===== src/rtl/rv_wb_sched.sv =====
// Writeback scheduler and register scoreboard for the rv32 regfile write port.
// Optional operand forwarding is enabled by defining RV_WB_FWD_EN.
module rv_wb_sched #(
  parameter int unsigned Nregs = 16
) (
  input  logic        clk,
  input  logic        reset,
  input  logic        alu_we,
  input  logic [4:0]  alu_rd,
  input  logic [31:0] alu_wd,
  input  logic        ld_valid,
  input  logic [4:0]  ld_rd,
  input  logic [31:0] ld_wd,
  output logic        ld_ready,
  input  logic        md_valid,
  input  logic [4:0]  md_rd,
  input  logic [31:0] md_wd,
  output logic        md_ready,
  input  logic        iss_ld,
  input  logic        iss_md,
  input  logic [4:0]  iss_rd,
  input  logic [4:0]  ars1,
  input  logic [4:0]  ars2,
  output logic        hz_stall,
  output logic        we,
  output logic [4:0]  awd,
  output logic [31:0] wd,
  output logic        fwd1,
  output logic        fwd2
);

  localparam int unsigned IdxW = (Nregs > 1) ? $clog2(Nregs) : 1;

  // rr_q: 0 = LD wins the next contested grant, 1 = MD wins.
  logic             rr_q, rr_d;
  logic [Nregs-1:0] pend_q, pend_d;
  logic             we_q;
  logic [4:0]       awd_q;
  logic [31:0]      wd_q;

  logic             gnt_alu, gnt_ld, gnt_md, gnt_any;
  logic [4:0]       sel_rd;
  logic [31:0]      sel_wd;
  logic             wr1, wr2;

  function automatic logic in_range(input logic [4:0] r);
    return ({27'b0, r} < Nregs);
  endfunction

  function automatic logic [IdxW-1:0] idx(input logic [4:0] r);
    return r[IdxW-1:0];
  endfunction

  function automatic logic is_pend(input logic [4:0] r);
    return (r != 5'd0) && in_range(r) && pend_q[idx(r)];
  endfunction

  // Grants are suppressed during reset so an in-flight request is re-arbitrated afterwards.
  always_comb begin
    gnt_alu = ~reset & alu_we;
    gnt_ld  = ~reset & ~alu_we & ld_valid & (~md_valid | ~rr_q);
    gnt_md  = ~reset & ~alu_we & md_valid & (~ld_valid | rr_q);
    gnt_any = gnt_alu | gnt_ld | gnt_md;
    rr_d    = rr_q;
    if (~alu_we && ld_valid && md_valid) begin
      rr_d = ~rr_q;
    end
    sel_rd = alu_rd;
    sel_wd = alu_wd;
    if (gnt_ld) begin
      sel_rd = ld_rd;
      sel_wd = ld_wd;
    end else if (gnt_md) begin
      sel_rd = md_rd;
      sel_wd = md_wd;
    end
  end

  assign ld_ready = gnt_ld;
  assign md_ready = gnt_md;

  // Clear on writeback first so a same-cycle issue to the same register wins.
  always_comb begin
    pend_d = pend_q;
    if (we_q && in_range(awd_q)) begin
      pend_d[idx(awd_q)] = 1'b0;
    end
    if ((iss_ld || iss_md) && (iss_rd != 5'd0) && in_range(iss_rd)) begin
      pend_d[idx(iss_rd)] = 1'b1;
    end
  end

  always_ff @(posedge clk) begin
    if (reset) begin
      rr_q   <= 1'b0;
      pend_q <= '0;
      we_q   <= 1'b0;
      awd_q  <= 5'd0;
      wd_q   <= 32'd0;
    end else begin
      rr_q   <= rr_d;
      pend_q <= pend_d;
      we_q   <= gnt_any;
      if (gnt_any) begin
        awd_q <= sel_rd;
        wd_q  <= sel_wd;
      end
    end
  end

  assign we  = we_q;
  assign awd = awd_q;
  assign wd  = wd_q;

  // The regfile read of a register being written this cycle is still stale.
  always_comb begin
    wr1 = we_q & (awd_q != 5'd0) & (awd_q == ars1);
    wr2 = we_q & (awd_q != 5'd0) & (awd_q == ars2);
`ifdef RV_WB_FWD_EN
    fwd1     = wr1;
    fwd2     = wr2;
    hz_stall = (is_pend(ars1) & ~wr1) | (is_pend(ars2) & ~wr2) | is_pend(iss_rd);
`else
    fwd1     = 1'b0;
    fwd2     = 1'b0;
    hz_stall = is_pend(ars1) | is_pend(ars2) | is_pend(iss_rd) | wr1 | wr2;
`endif
  end

endmodule


===== config.mk =====
export PLATFORM = asap7
export DESIGN_NAME = rv_wb_sched
export DESIGN_NICKNAME = d
export VERILOG_FILES = /design/src/rtl/rv_wb_sched.sv
export SDC_FILE = /design/constraint.sdc
export NUM_CORES = 1
export LEC_CHECK = 0
export BUFFER_PORTS_ARGS = -buffer_cell BUFx2_ASAP7_75t_R
export CORE_MARGIN = 1.5
export CORE_UTILIZATION = 55
export CORNER = TC
export DETAILED_ROUTE_END_ITERATION = 7
export PLACE_DENSITY = 0.86
export SKIP_LAST_GASP = 1
export SYNTH_ARGS = -nofsm -noshare
export SYNTH_HDL_FRONTEND = slang
export SYNTH_SLANG_ARGS = --single-unit

===== constraint.sdc =====
# times in ps, capacitances in fF
create_clock -name clk -period 680 [get_ports clk]
set_input_delay 68 -clock clk [delete_from_list [all_inputs] [get_ports clk]]
set_output_delay 68 -clock clk [all_outputs]
set_load 5 [all_outputs]

# [After elaboration in Yosys (flattened, before gate mapping)]
# Cells that the tools add are included.
[word_totals] out_inout_bits=43 input_bits=133 wordCells=76 ff_bits=55
[classes] eq_ne=2 n_reduce_logical=18 muxes=16 n_lt_le_gt_ge=10 n_bitwise=25
[op_table] cell="2-to-1 mux 32 bit" n=2
[op_table] cell="2-to-1 mux 16 bit" n=2
[op_table] cell="< comparator 4 x 5 -> 1 bit (second input constant)" n=4
[op_table] cell="< comparator 5 bit (second input constant)" n=4
[op_table] cell="nonzero test 5 bit" n=4
[op_table] cell="bitwise AND 16 bit" n=1
[op_table] cell="inverter 16 bit" n=1
[op_table] cell="OR 16 bit" n=1
[op_table] cell="logical AND 1 bit" n=13
[op_table] cell="binary-select mux 1 bit (select 4 bit)" n=3
[op_table] cell="== test 5 bit" n=2
[op_table] cell="2-to-1 mux 5 bit" n=2
[op_table] cell="bitwise AND 1 bit" n=9
[op_table] cell="demux 1 bit (select 4 bit)" n=2
[op_table] cell=">= comparator 4 x 1 -> 1 bit (second input constant)" n=2
[op_table] cell="OR 1 bit" n=8
[op_table] cell="2-to-1 mux 1 bit" n=5
[op_table] cell="inverter 1 bit" n=5
[op_table] cell="logical OR 1 bit" n=1

# [Depth between registers and ports, before layout]
# Gate-level depths: netlist of the first run.
[logic_depth] depth_word=9 depth_mapped=10 mapped_depth_nobuf=8

# [Least setup slack after synthesis of the first run]
# OpenSTA, ideal clock, no wires.
[synth_timing] path_type="in2out" startpoint="input port iss_rd[0]" endpoint="output port hz_stall" path_slack_ps=332.0 arrival_time_ps=280.0 t_required_ps=612.0 path_buffers=2 stages=8 path_cell_list="BUFx3 -> BUFx6f -> NAND2x1 -> OA211x2 -> OR3x1 -> AND4x1 -> OR3x1 -> OR4x1"
[synth_between] elab_chain_len=6 word_cells_on_any_way=9 classes_between="1 x order compare; 2 x mux; 3 x bitwise; 3 x reduce/logical"
[synth_lines] item="start, declared" line_no="21" rtl="input logic [4:0] iss_rd,"
[synth_lines] item="binary-select mux 1 bit (select 4 bit), or another cell as far along" line_no="55" rtl="return (r != 5'd0) && in_range(r) && pend_q[idx(r)];"
[synth_lines] item="2-to-1 mux 1 bit (not written as such) / logical AND 1 bit (equally long branches)" line_no="55"
[synth_lines] item="logical AND 1 bit (*)" line_no="55"
[synth_lines] item="OR 1 bit (*) (3 in a row)" line_no="126" rtl="hz_stall = is_pend(ars1) | is_pend(ars2) | is_pend(iss_rd) | wr1 | wr2;"
[synth_lines] item="end, declared" line_no="24" rtl="output logic hz_stall,"
# Mark *: on every way between the ends. The rest lies on a longest branch, timed or not. The select of a mux whose other input is x is not followed.

# [Final worst setup path of the first run]
[layout_timing] startpoint="input port reset" endpoint="output port ld_ready"
[layout_between] elab_chain_len=4
[layout_lines] item="start, declared" line_no="7" rtl="input logic reset,"
[layout_lines] item="inverter 1 bit" line_no="61" rtl="gnt_ld = ~reset & ~alu_we & ld_valid & (~md_valid | ~rr_q);"
[layout_lines] item="bitwise AND 1 bit (3 in a row)" line_no="61"
[layout_lines] item="end, declared" line_no="14" rtl="output logic ld_ready,"
# Every way passes these cells.

==> results.md, run 1 <==
- The die footprint is ~170 um^2.
- The largest net degree at the start of global routing is 39.
- The category of the worst setup path capture point is a primary output.
- Summing the sequential cell areas from Yosys gives between 20% and 30% of the chip area.
- The hold path startpoint is iss_rd[1].
- The initial utilization of the core area, before any placement, comes to between 50% and 60%.
- Once detail routing completed, the nets flagged for antenna violations numbered 0.
- Across the routed clock network, the largest skew measured is around 6.6 ps.
- The sequential cells in the finished layout cover a total of about 16 um^2.
- The kind of critical path is in -> out.
- The critical path launch point type is an input pin.
- Once detailed placement completed, the half-perimeter wirelength came to 1210 um.
- The highest metal layer carrying signal wires in the routed design is M5.
- The placeable core region is about 100 um^2.
- For the pin with the worst max-slew slack, the measured transition is approximately 260 ps.
- Global routing used between 9 and 10% of the available tracks.
- Across all register-to-register paths, the minimum setup slack is about 300 ps.
- The share of the core filled with cells is 68.4%.
- The number of gates resized after CTS was 0.
- The first-pass iteration count of the detailed router is 4.
- The number of CTS-inserted buffers is 5.
- Counting I/O delays and the setup requirement, the final critical path takes between 400 and 500 ps.
- The number of hold buffers added after CTS was 0.
- Across the run, the number of max-cap violations was 0.
- The detailed-route wire length is ~1500 um.
- The overall via count from detail_route is ~5,000.
- Derived from the worst setup path, the maximum achievable clock frequency is around 2.1 GHz.
- Global routing finished with a remaining overflow of 0.
- The leading register cell type out of synthesis is DFFHQNx1_ASAP7_75t_R.
- The die height is ~13 um.
- The launch point of the worst reg-to-reg path is rr_q.
- The instance count along the most critical hold path is 3.
- Data on the critical path is required at its endpoint by 612 ps.
- The clock tree from TritonCTS is done.
- The count of yosys warnings during synthesis is 1.
- The worst endpoint data arrival time is 403 ps.
- In the finished design, the share of the clock period the worst path needs comes to roughly 70%.
- Wire segments on M4 add up to approximately 210 um in the final route.
- The adder-cell share of the synthesized area is 0%.
- The relative max-transition margin is roughly a fifth.
- The power density over the cells is about 3500 nW/um^2.
- The clock latency at the later pin of the worst-skew pair is between 50 and 60 ps.
- The synthesized netlist contains 26 unique library cells.
- The maximum net fanout on the critical path is 38.
- The via count of the first global-routing pass is 4,765.
- The area fraction in compound gates after synthesis is between 30% and 40%.
- After synthesis, the cell types taking the most area are DFFHQNx1_ASAP7_75t_R (28%), OA211x2_ASAP7_75t_R (11%), AO21x1_ASAP7_75t_R (10%).
- The share of synthesized area in the top cell type comes to ~28%.
- The routability congestion estimate is 0.559.
- The total of endpoints with negative setup slack in the final report is 0.
- The post-CTS repair timing setup buffer count is 0.
- After filler insertion, the fill cell instance count of the layout stands at slightly below 600.
- The commonest cells after synthesis are AO21x1_ASAP7_75t_R (67), INVx1_ASAP7_75t_R (65), DFFHQNx1_ASAP7_75t_R (55), OA211x2_ASAP7_75t_R (55), AND2x2_ASAP7_75t_R (50).
- The synthesized design spends more area on one cell type than any other, namely DFFHQNx1_ASAP7_75t_R.
- The maximum count of clock buffers along a single path is 2.
- The first global-routing pass estimated 2250 um of wire.
- Detailed routing placed a total of 639 um of wire on M3.
- The xor-xnor portion of the synthesized cell area is under 10%.
- The flow ran to the end, and the final reports show no timing, DRC or antenna violations.
- In this run, synthesis produced a sequential element count of 55.
- The average cell area after synthesis is around 0.11 um^2.
- The post-synthesis async set-or-reset flop share is 0%.
- After floorplanning, the core was divided into 37 placement rows.
- The final max-slew violation count came to 0.
- The worst IR drop on VDD is 1.21 mV.
- The clock sink count is 55.
- In this run the number of H-tree levels came out at 2.
- The number of cells traversed by the worst register-to-register path is 6.
- The multi-input combinational cells in the finished layout cover a total of 34.1 um^2.
- The number of violations reported at the end of detailed-routing iteration 0 is 97.
- The synthesized netlist devotes about a quarter of its cell area to simple gates.
- The main combinational cell family by area after synthesis is compound AO/OA/AOI/OAI gates.
- 0 antenna diodes ended up in the layout.
- The end of the worst register-to-register path is wd[5].
- The routed length on M2 is 486 um.
- The root buffer cell chosen for the clock tree is BUFx2_ASAP7_75t_R.
- For this run, design rule violations remaining after detail routing come to 0.
- The per-cell via count in the routed design is between 6 and 7.
- In this run the worst hold path is classified as in -> reg.
- The fraction of layout cells with a size suffix above 1 is 58.5%.
- The end point of the most critical hold path is pend_q[4].
- The boundary pin count is between 150 and 200.
- The final sum of negative setup slack is 0 ps.
- The static leakage is between 0.06 and 0.07 uW.
- Dividing the detail-routed wire length by the instance count gives about 2.0 um.
- Setup repair after global routing left no endpoint under its margin.
- By instance count, the leading cell after synthesis is AO21x1_ASAP7_75t_R.
- The sum of internal, switching and leakage power is between 200 and 250 uW.
- The final layout contains roughly 790 nets.
- The clock input transition at the sequential cells of the worst setup and hold paths is 50 ps.
- The floorplan step set the die width to approximately 13 um.
- The synthesized area is between 50 and 60 um^2.
- In the synthesized netlist, the number of instances is 505.
- Input and output buffers added on the ports amount to roughly 170.
- The signed area change from the synthesized netlist to the final layout is 21.8%.
- The total count of hold-check failures in the final report came to 0.
-- worst max path at each step --
stage / depth (start not counted) / slack (ps) / start / end
finish: 5 / 209 / reset / ld_ready
global route: 5 / 198 / reset / ld_ready
CTS: 5 / 215 / reset / ld_ready
detailed placement: 5 / 215 / reset / ld_ready
global placement: 5 / 221 / reset / ld_ready
floorplan: 8 / 332 / iss_rd[0] / hz_stall
-- where the power goes --
part / switching, uW / internal, uW / total [uW] / leakage, uW
Clock: 31.7 / 25.8 / 57.5 / 0.00132
Sequential: 3.48 / 102 / 105 / 0.0124
Combinational: 38.4 / 41.1 / 79.6 / 0.0501
-- stage by stage --
step | instance area [um^2] | cells | hold slack (ps) | worst slack [ps]
after floorplan | 56.7 | 506 | 51.8 | 332
after global placement | 68.0 | 719 | 54.3 | 221
after detailed placement | 68.0 | 719 | 55.1 | 215
after CTS | 69.0 | 727 | 43.4 | 215
after global routing | 69.0 | 727 | 43.0 | 198
final | 69.0 | 727 | 44.6 | 209
-- metal layers --
| metal | up-vias | track usage, % |
|---|---|---|
| M7 | - | 0 |
| M2 | 2426 | 18.6 |
| M6 | 0 | 0 |
| M4 | 119 | 6.19 |
| M1 | 1994 | - |
| M3 | 375 | 18.5 |
| M5 | 0 | 5.00 |
-- flip-flops by register name (all words and copies together) (netlist names) --
name / count
wd: 32
pend_q: 16
awd: 5
rr_q: 1
we: 1
-- cells in the final DEF (no fill, tap or decap) --
cell                    n
BUFx2_ASAP7_75t_R     178
AO21x1_ASAP7_75t_R     67
INVx1_ASAP7_75t_R      65
OA211x2_ASAP7_75t_R    55
DFFHQNx1_ASAP7_75t_R   55
AND2x2_ASAP7_75t_R     50
OR2x2_ASAP7_75t_R      39
AO21x2_ASAP7_75t_R     32
NAND2x1_ASAP7_75t_R    18
OR3x1_ASAP7_75t_R      16
NOR2x1_ASAP7_75t_R     16
OA21x2_ASAP7_75t_R     12
AND3x1_ASAP7_75t_R     11
XNOR2x2_ASAP7_75t_R    11
OR4x1_ASAP7_75t_R       6
OR5x1_ASAP7_75t_R       4
AND4x1_ASAP7_75t_R      3
AOI21x1_ASAP7_75t_R     3
AOI211x1_ASAP7_75t_R    2
OAI21x1_ASAP7_75t_R     2
TIELOx1_ASAP7_75t_R     2
INVx2_ASAP7_75t_R       1
AND5x1_ASAP7_75t_R      1
BUFx24_ASAP7_75t_R      1
INVx5_ASAP7_75t_R       1
BUFx4f_ASAP7_75t_R      1
BUFx3_ASAP7_75t_R       1
-- cells by family (layout without fill, tap and decap cells) --
family | Yosys count | after routing
AO/OA/AOI/OAI | 173 | 173
AND/OR/NAND/NOR | 164 | 164
buffers and inverters | 101 | 248
flip-flops | 55 | 55
XOR/XNOR | 11 | 11
other | 1 | 2
-- layout make-up --
type	instances	share of cell area, %
Timing Repair Buffer	174	18.4
Sequential cell	55	23.2
Clock inverter	1	0.148
Tap cell	74	3.13
Inverter	66	4.21
Multi-Input combinational cell	348	49.4
Clock buffer	7	1.33
Tie cell	2	0.127
-- critical path, stage by stage --
cell                delay, ps
BUFx2_ASAP7_75t_R          48
OR3x1_ASAP7_75t_R          40
AO21x2_ASAP7_75t_R         67
INVx1_ASAP7_75t_R         110
BUFx2_ASAP7_75t_R          56
(Power assumes the default switching activity.)
==> run 2, diff against run 1 <==
- CORE_UTILIZATION: 55 -> 51
- PLACE_DENSITY: 0.86 -> 0.81
- clock period: 680 -> 448 ps (I/O delays scaled with it)
==> results.md, run 2 (synthesis results as in run 1) <==
- The via count of the first global-routing pass is 4,683 (-1.7%).
- The die height is 13.5 um (+3.0%).
- The clock tree from TritonCTS is done.
- The first-pass GRT wire length is 2230 um (-1.3%).
- The clock input transition at the sequential cells of the worst setup and hold paths is 43 ps (-7 ps).
- The die footprint is 183 um^2 (+6.0%).
- The number of nets still failing antenna checks after routing is 0 (unchanged).
- The relative max-transition margin was 58.0% (+39 points).
- The flow ran to the end, and the final reports show no timing, DRC or antenna violations.
- The maximum net fanout on the critical path is 4 (-89%).
- The library cell used most frequently in the layout, excluding fill and tap cells, is BUFx2_ASAP7_75t_R.
- The signed area change from the synthesized netlist to the final layout is 21.9% (about the same).
- The starting utilization of the core area was 52.7% (-3.4 points).
- The number of placement rows was 38 (+2.7%).
- The number of flip-flops under the largest register name came to 32 (unchanged).
- The total of endpoints with negative setup slack in the final report is 0 (unchanged).
- The floorplan die width is 13.5 um (+3.0%).
- The number of inserted diodes was 0 (unchanged).
- The count of max-cap constraint violations is 0 (unchanged).
- The worst IR drop on VDD is 1.86 mV (+54%).
- Setup repair after global routing left no endpoint under its margin.
- The fraction of layout cells with a size suffix above 1 is 58.7% (+0.19 points).
- The routability congestion estimate is 0.576 (+3.1%).
- The path class of the tightest hold or removal check is in -> reg.
- The total global routing track utilization was 9.32% (-0.46 points).
- The cts-stage hold buffer count is 0 (unchanged).
- The overall via count from detail_route is 4,901 (-0.26%).
- The tree is rooted in a BUFx2_ASAP7_75t_R.
- The overall overflow remaining after global route came to 0 (unchanged).
- The placed cell count is 724 (+0.70%).
- The actual transition at the worst max-transition pin was 134 ps (-124 ps).
- The power density over the cells is 5050 nW/um^2 (+44%).
- The remaining routing DRC violations is 0 (unchanged).
- The largest net degree at the start of global routing came to 39 (unchanged).
- The worst setup path is captured at a primary output.
- The post-cts gate resize count is 0 (unchanged).
- The non-filler instance count after layout is 732 (+0.69%).
- The worst endpoint data arrival time came to 335 ps (-68 ps).
- The highest clock rate is between 2 and 3 GHz.
- The final max-slew violation count is 0 (unchanged).
- The number of H-tree levels is 2 (unchanged).
- The detailed-route wire length was 1450 um (-0.21%).
- The number of violations reported at the end of detailed-routing iteration 0 is 118 (+22%).
- In the layout the commonest cells are BUFx2_ASAP7_75t_R (180), AO21x1_ASAP7_75t_R (67), INVx1_ASAP7_75t_R (65), OA211x2_ASAP7_75t_R (55), DFFHQNx1_ASAP7_75t_R (55).
- The total count of hold-check failures in the final report is 0 (unchanged).
- The clock latency at the later pin of the worst-skew pair came to 59 ps (about the same).
- The placeable core region is 107 um^2 (+6.5%).
- The critical path is of the reg -> out type.
- The final critical-path share of the clock period is a little over four fifths.
- The static leakage is 0.0638 uW (about the same).
- The critical path launch point type is a register.
- The average routed wire per standard cell is 1.98 um (-0.89%).
- The first-pass iteration count of the detailed router came to 4 (unchanged).
- The per-cell via count in the routed design is 6.70 (-0.95%).
- The maximum count of clock buffers along a single path is 2 (unchanged).
- The count of buffers inserted at the top-level ports is 173 (unchanged).
- The count of nets after finishing is 788 (+0.38%).
- The clock skew after layout is 6.80 ps (+0.221 ps).
- The required time of the critical path came to 403 ps (-209 ps).
- The boundary pin count came to 176 (unchanged).
- The clock period minus worst slack is 380 ps.
- The post-CTS repair timing setup buffer count was 0 (unchanged).
- The final sum of negative setup slack is 0 ps (unchanged).
- The half-perimeter wire length of the detailed placement result is 1220 um (+1.4%).
- The clock sink count is 55 (unchanged).
- The number of CTS-inserted buffers is 5 (unchanged).
## run 2: cell type report
cell class	count	area, um^2
Clock buffer	8	0.714
Fill cell	644	38.5
Inverter	66	2.90
Multi-Input combinational cell	348	34.1
Sequential cell	55	16.0
Tap cell	76	2.22
Tie cell	2	0.0875
Timing Repair Buffer	177	13.0
## run 2: path summary, 6_finish.rpt
check                           slack [ps]  depth (start not counted)        end      start
worst min-delay path                    24                          3  pend_q[8]  iss_rd[1]
worst max-delay path                    68                          7   hz_stall  pend_q[7]
worst max register to register         163                          6      wd[6]       rr_q
worst min register to register          54                          1  pend_q[0]  pend_q[0]
## run 2: routing by layer
layer / vias up / track usage [%] / wire (um)
M1: 2000 / - / -
M2: 2450 / 18.4 / 496
M3: 336 / 16.9 / 623
M4: 115 / 5.82 / 186
M5: 0 / 5.14 / 147
M6: 0 / 0 / 0
M7: - / 0 / 0
## run 2: critical path, stage by stage (launching register included)
cell and delay (ps):
DFFHQNx1_ASAP7_75t_R 78, NAND2x1_ASAP7_75t_R 13, OA211x2_ASAP7_75t_R 40, OR3x1_ASAP7_75t_R 29, AND5x1_ASAP7_75t_R 23, OR3x1_ASAP7_75t_R 29, OR4x1_ASAP7_75t_R 35, BUFx2_ASAP7_75t_R 28
## run 2: through the flow
step           hold WS [ps]  utilization (%)  setup WS [ps]  instance area, um^2  power [uW]
2_1_floorplan          51.8                -            146                 56.7         254
4_1_cts                21.4             64.2           67.1                 69.0         350
3_3_place_gp           54.5             63.5            103                 68.3         286
6_report               23.8             64.2           67.9                 69.0         349
5_1_grt                21.8             64.2           58.0                 69.0         359
3_5_place_dp           54.9             63.5           99.2                 68.3         287
## run 2: power breakdown
| group | switching (uW) | leakage, uW | internal (uW) |
|---|---|---|---|
| clock | 43.2 | 0.000784 | 25.1 |
| sequential | 5.39 | 0.0124 | 154 |
| combinational | 57.9 | 0.0506 | 62.6 |
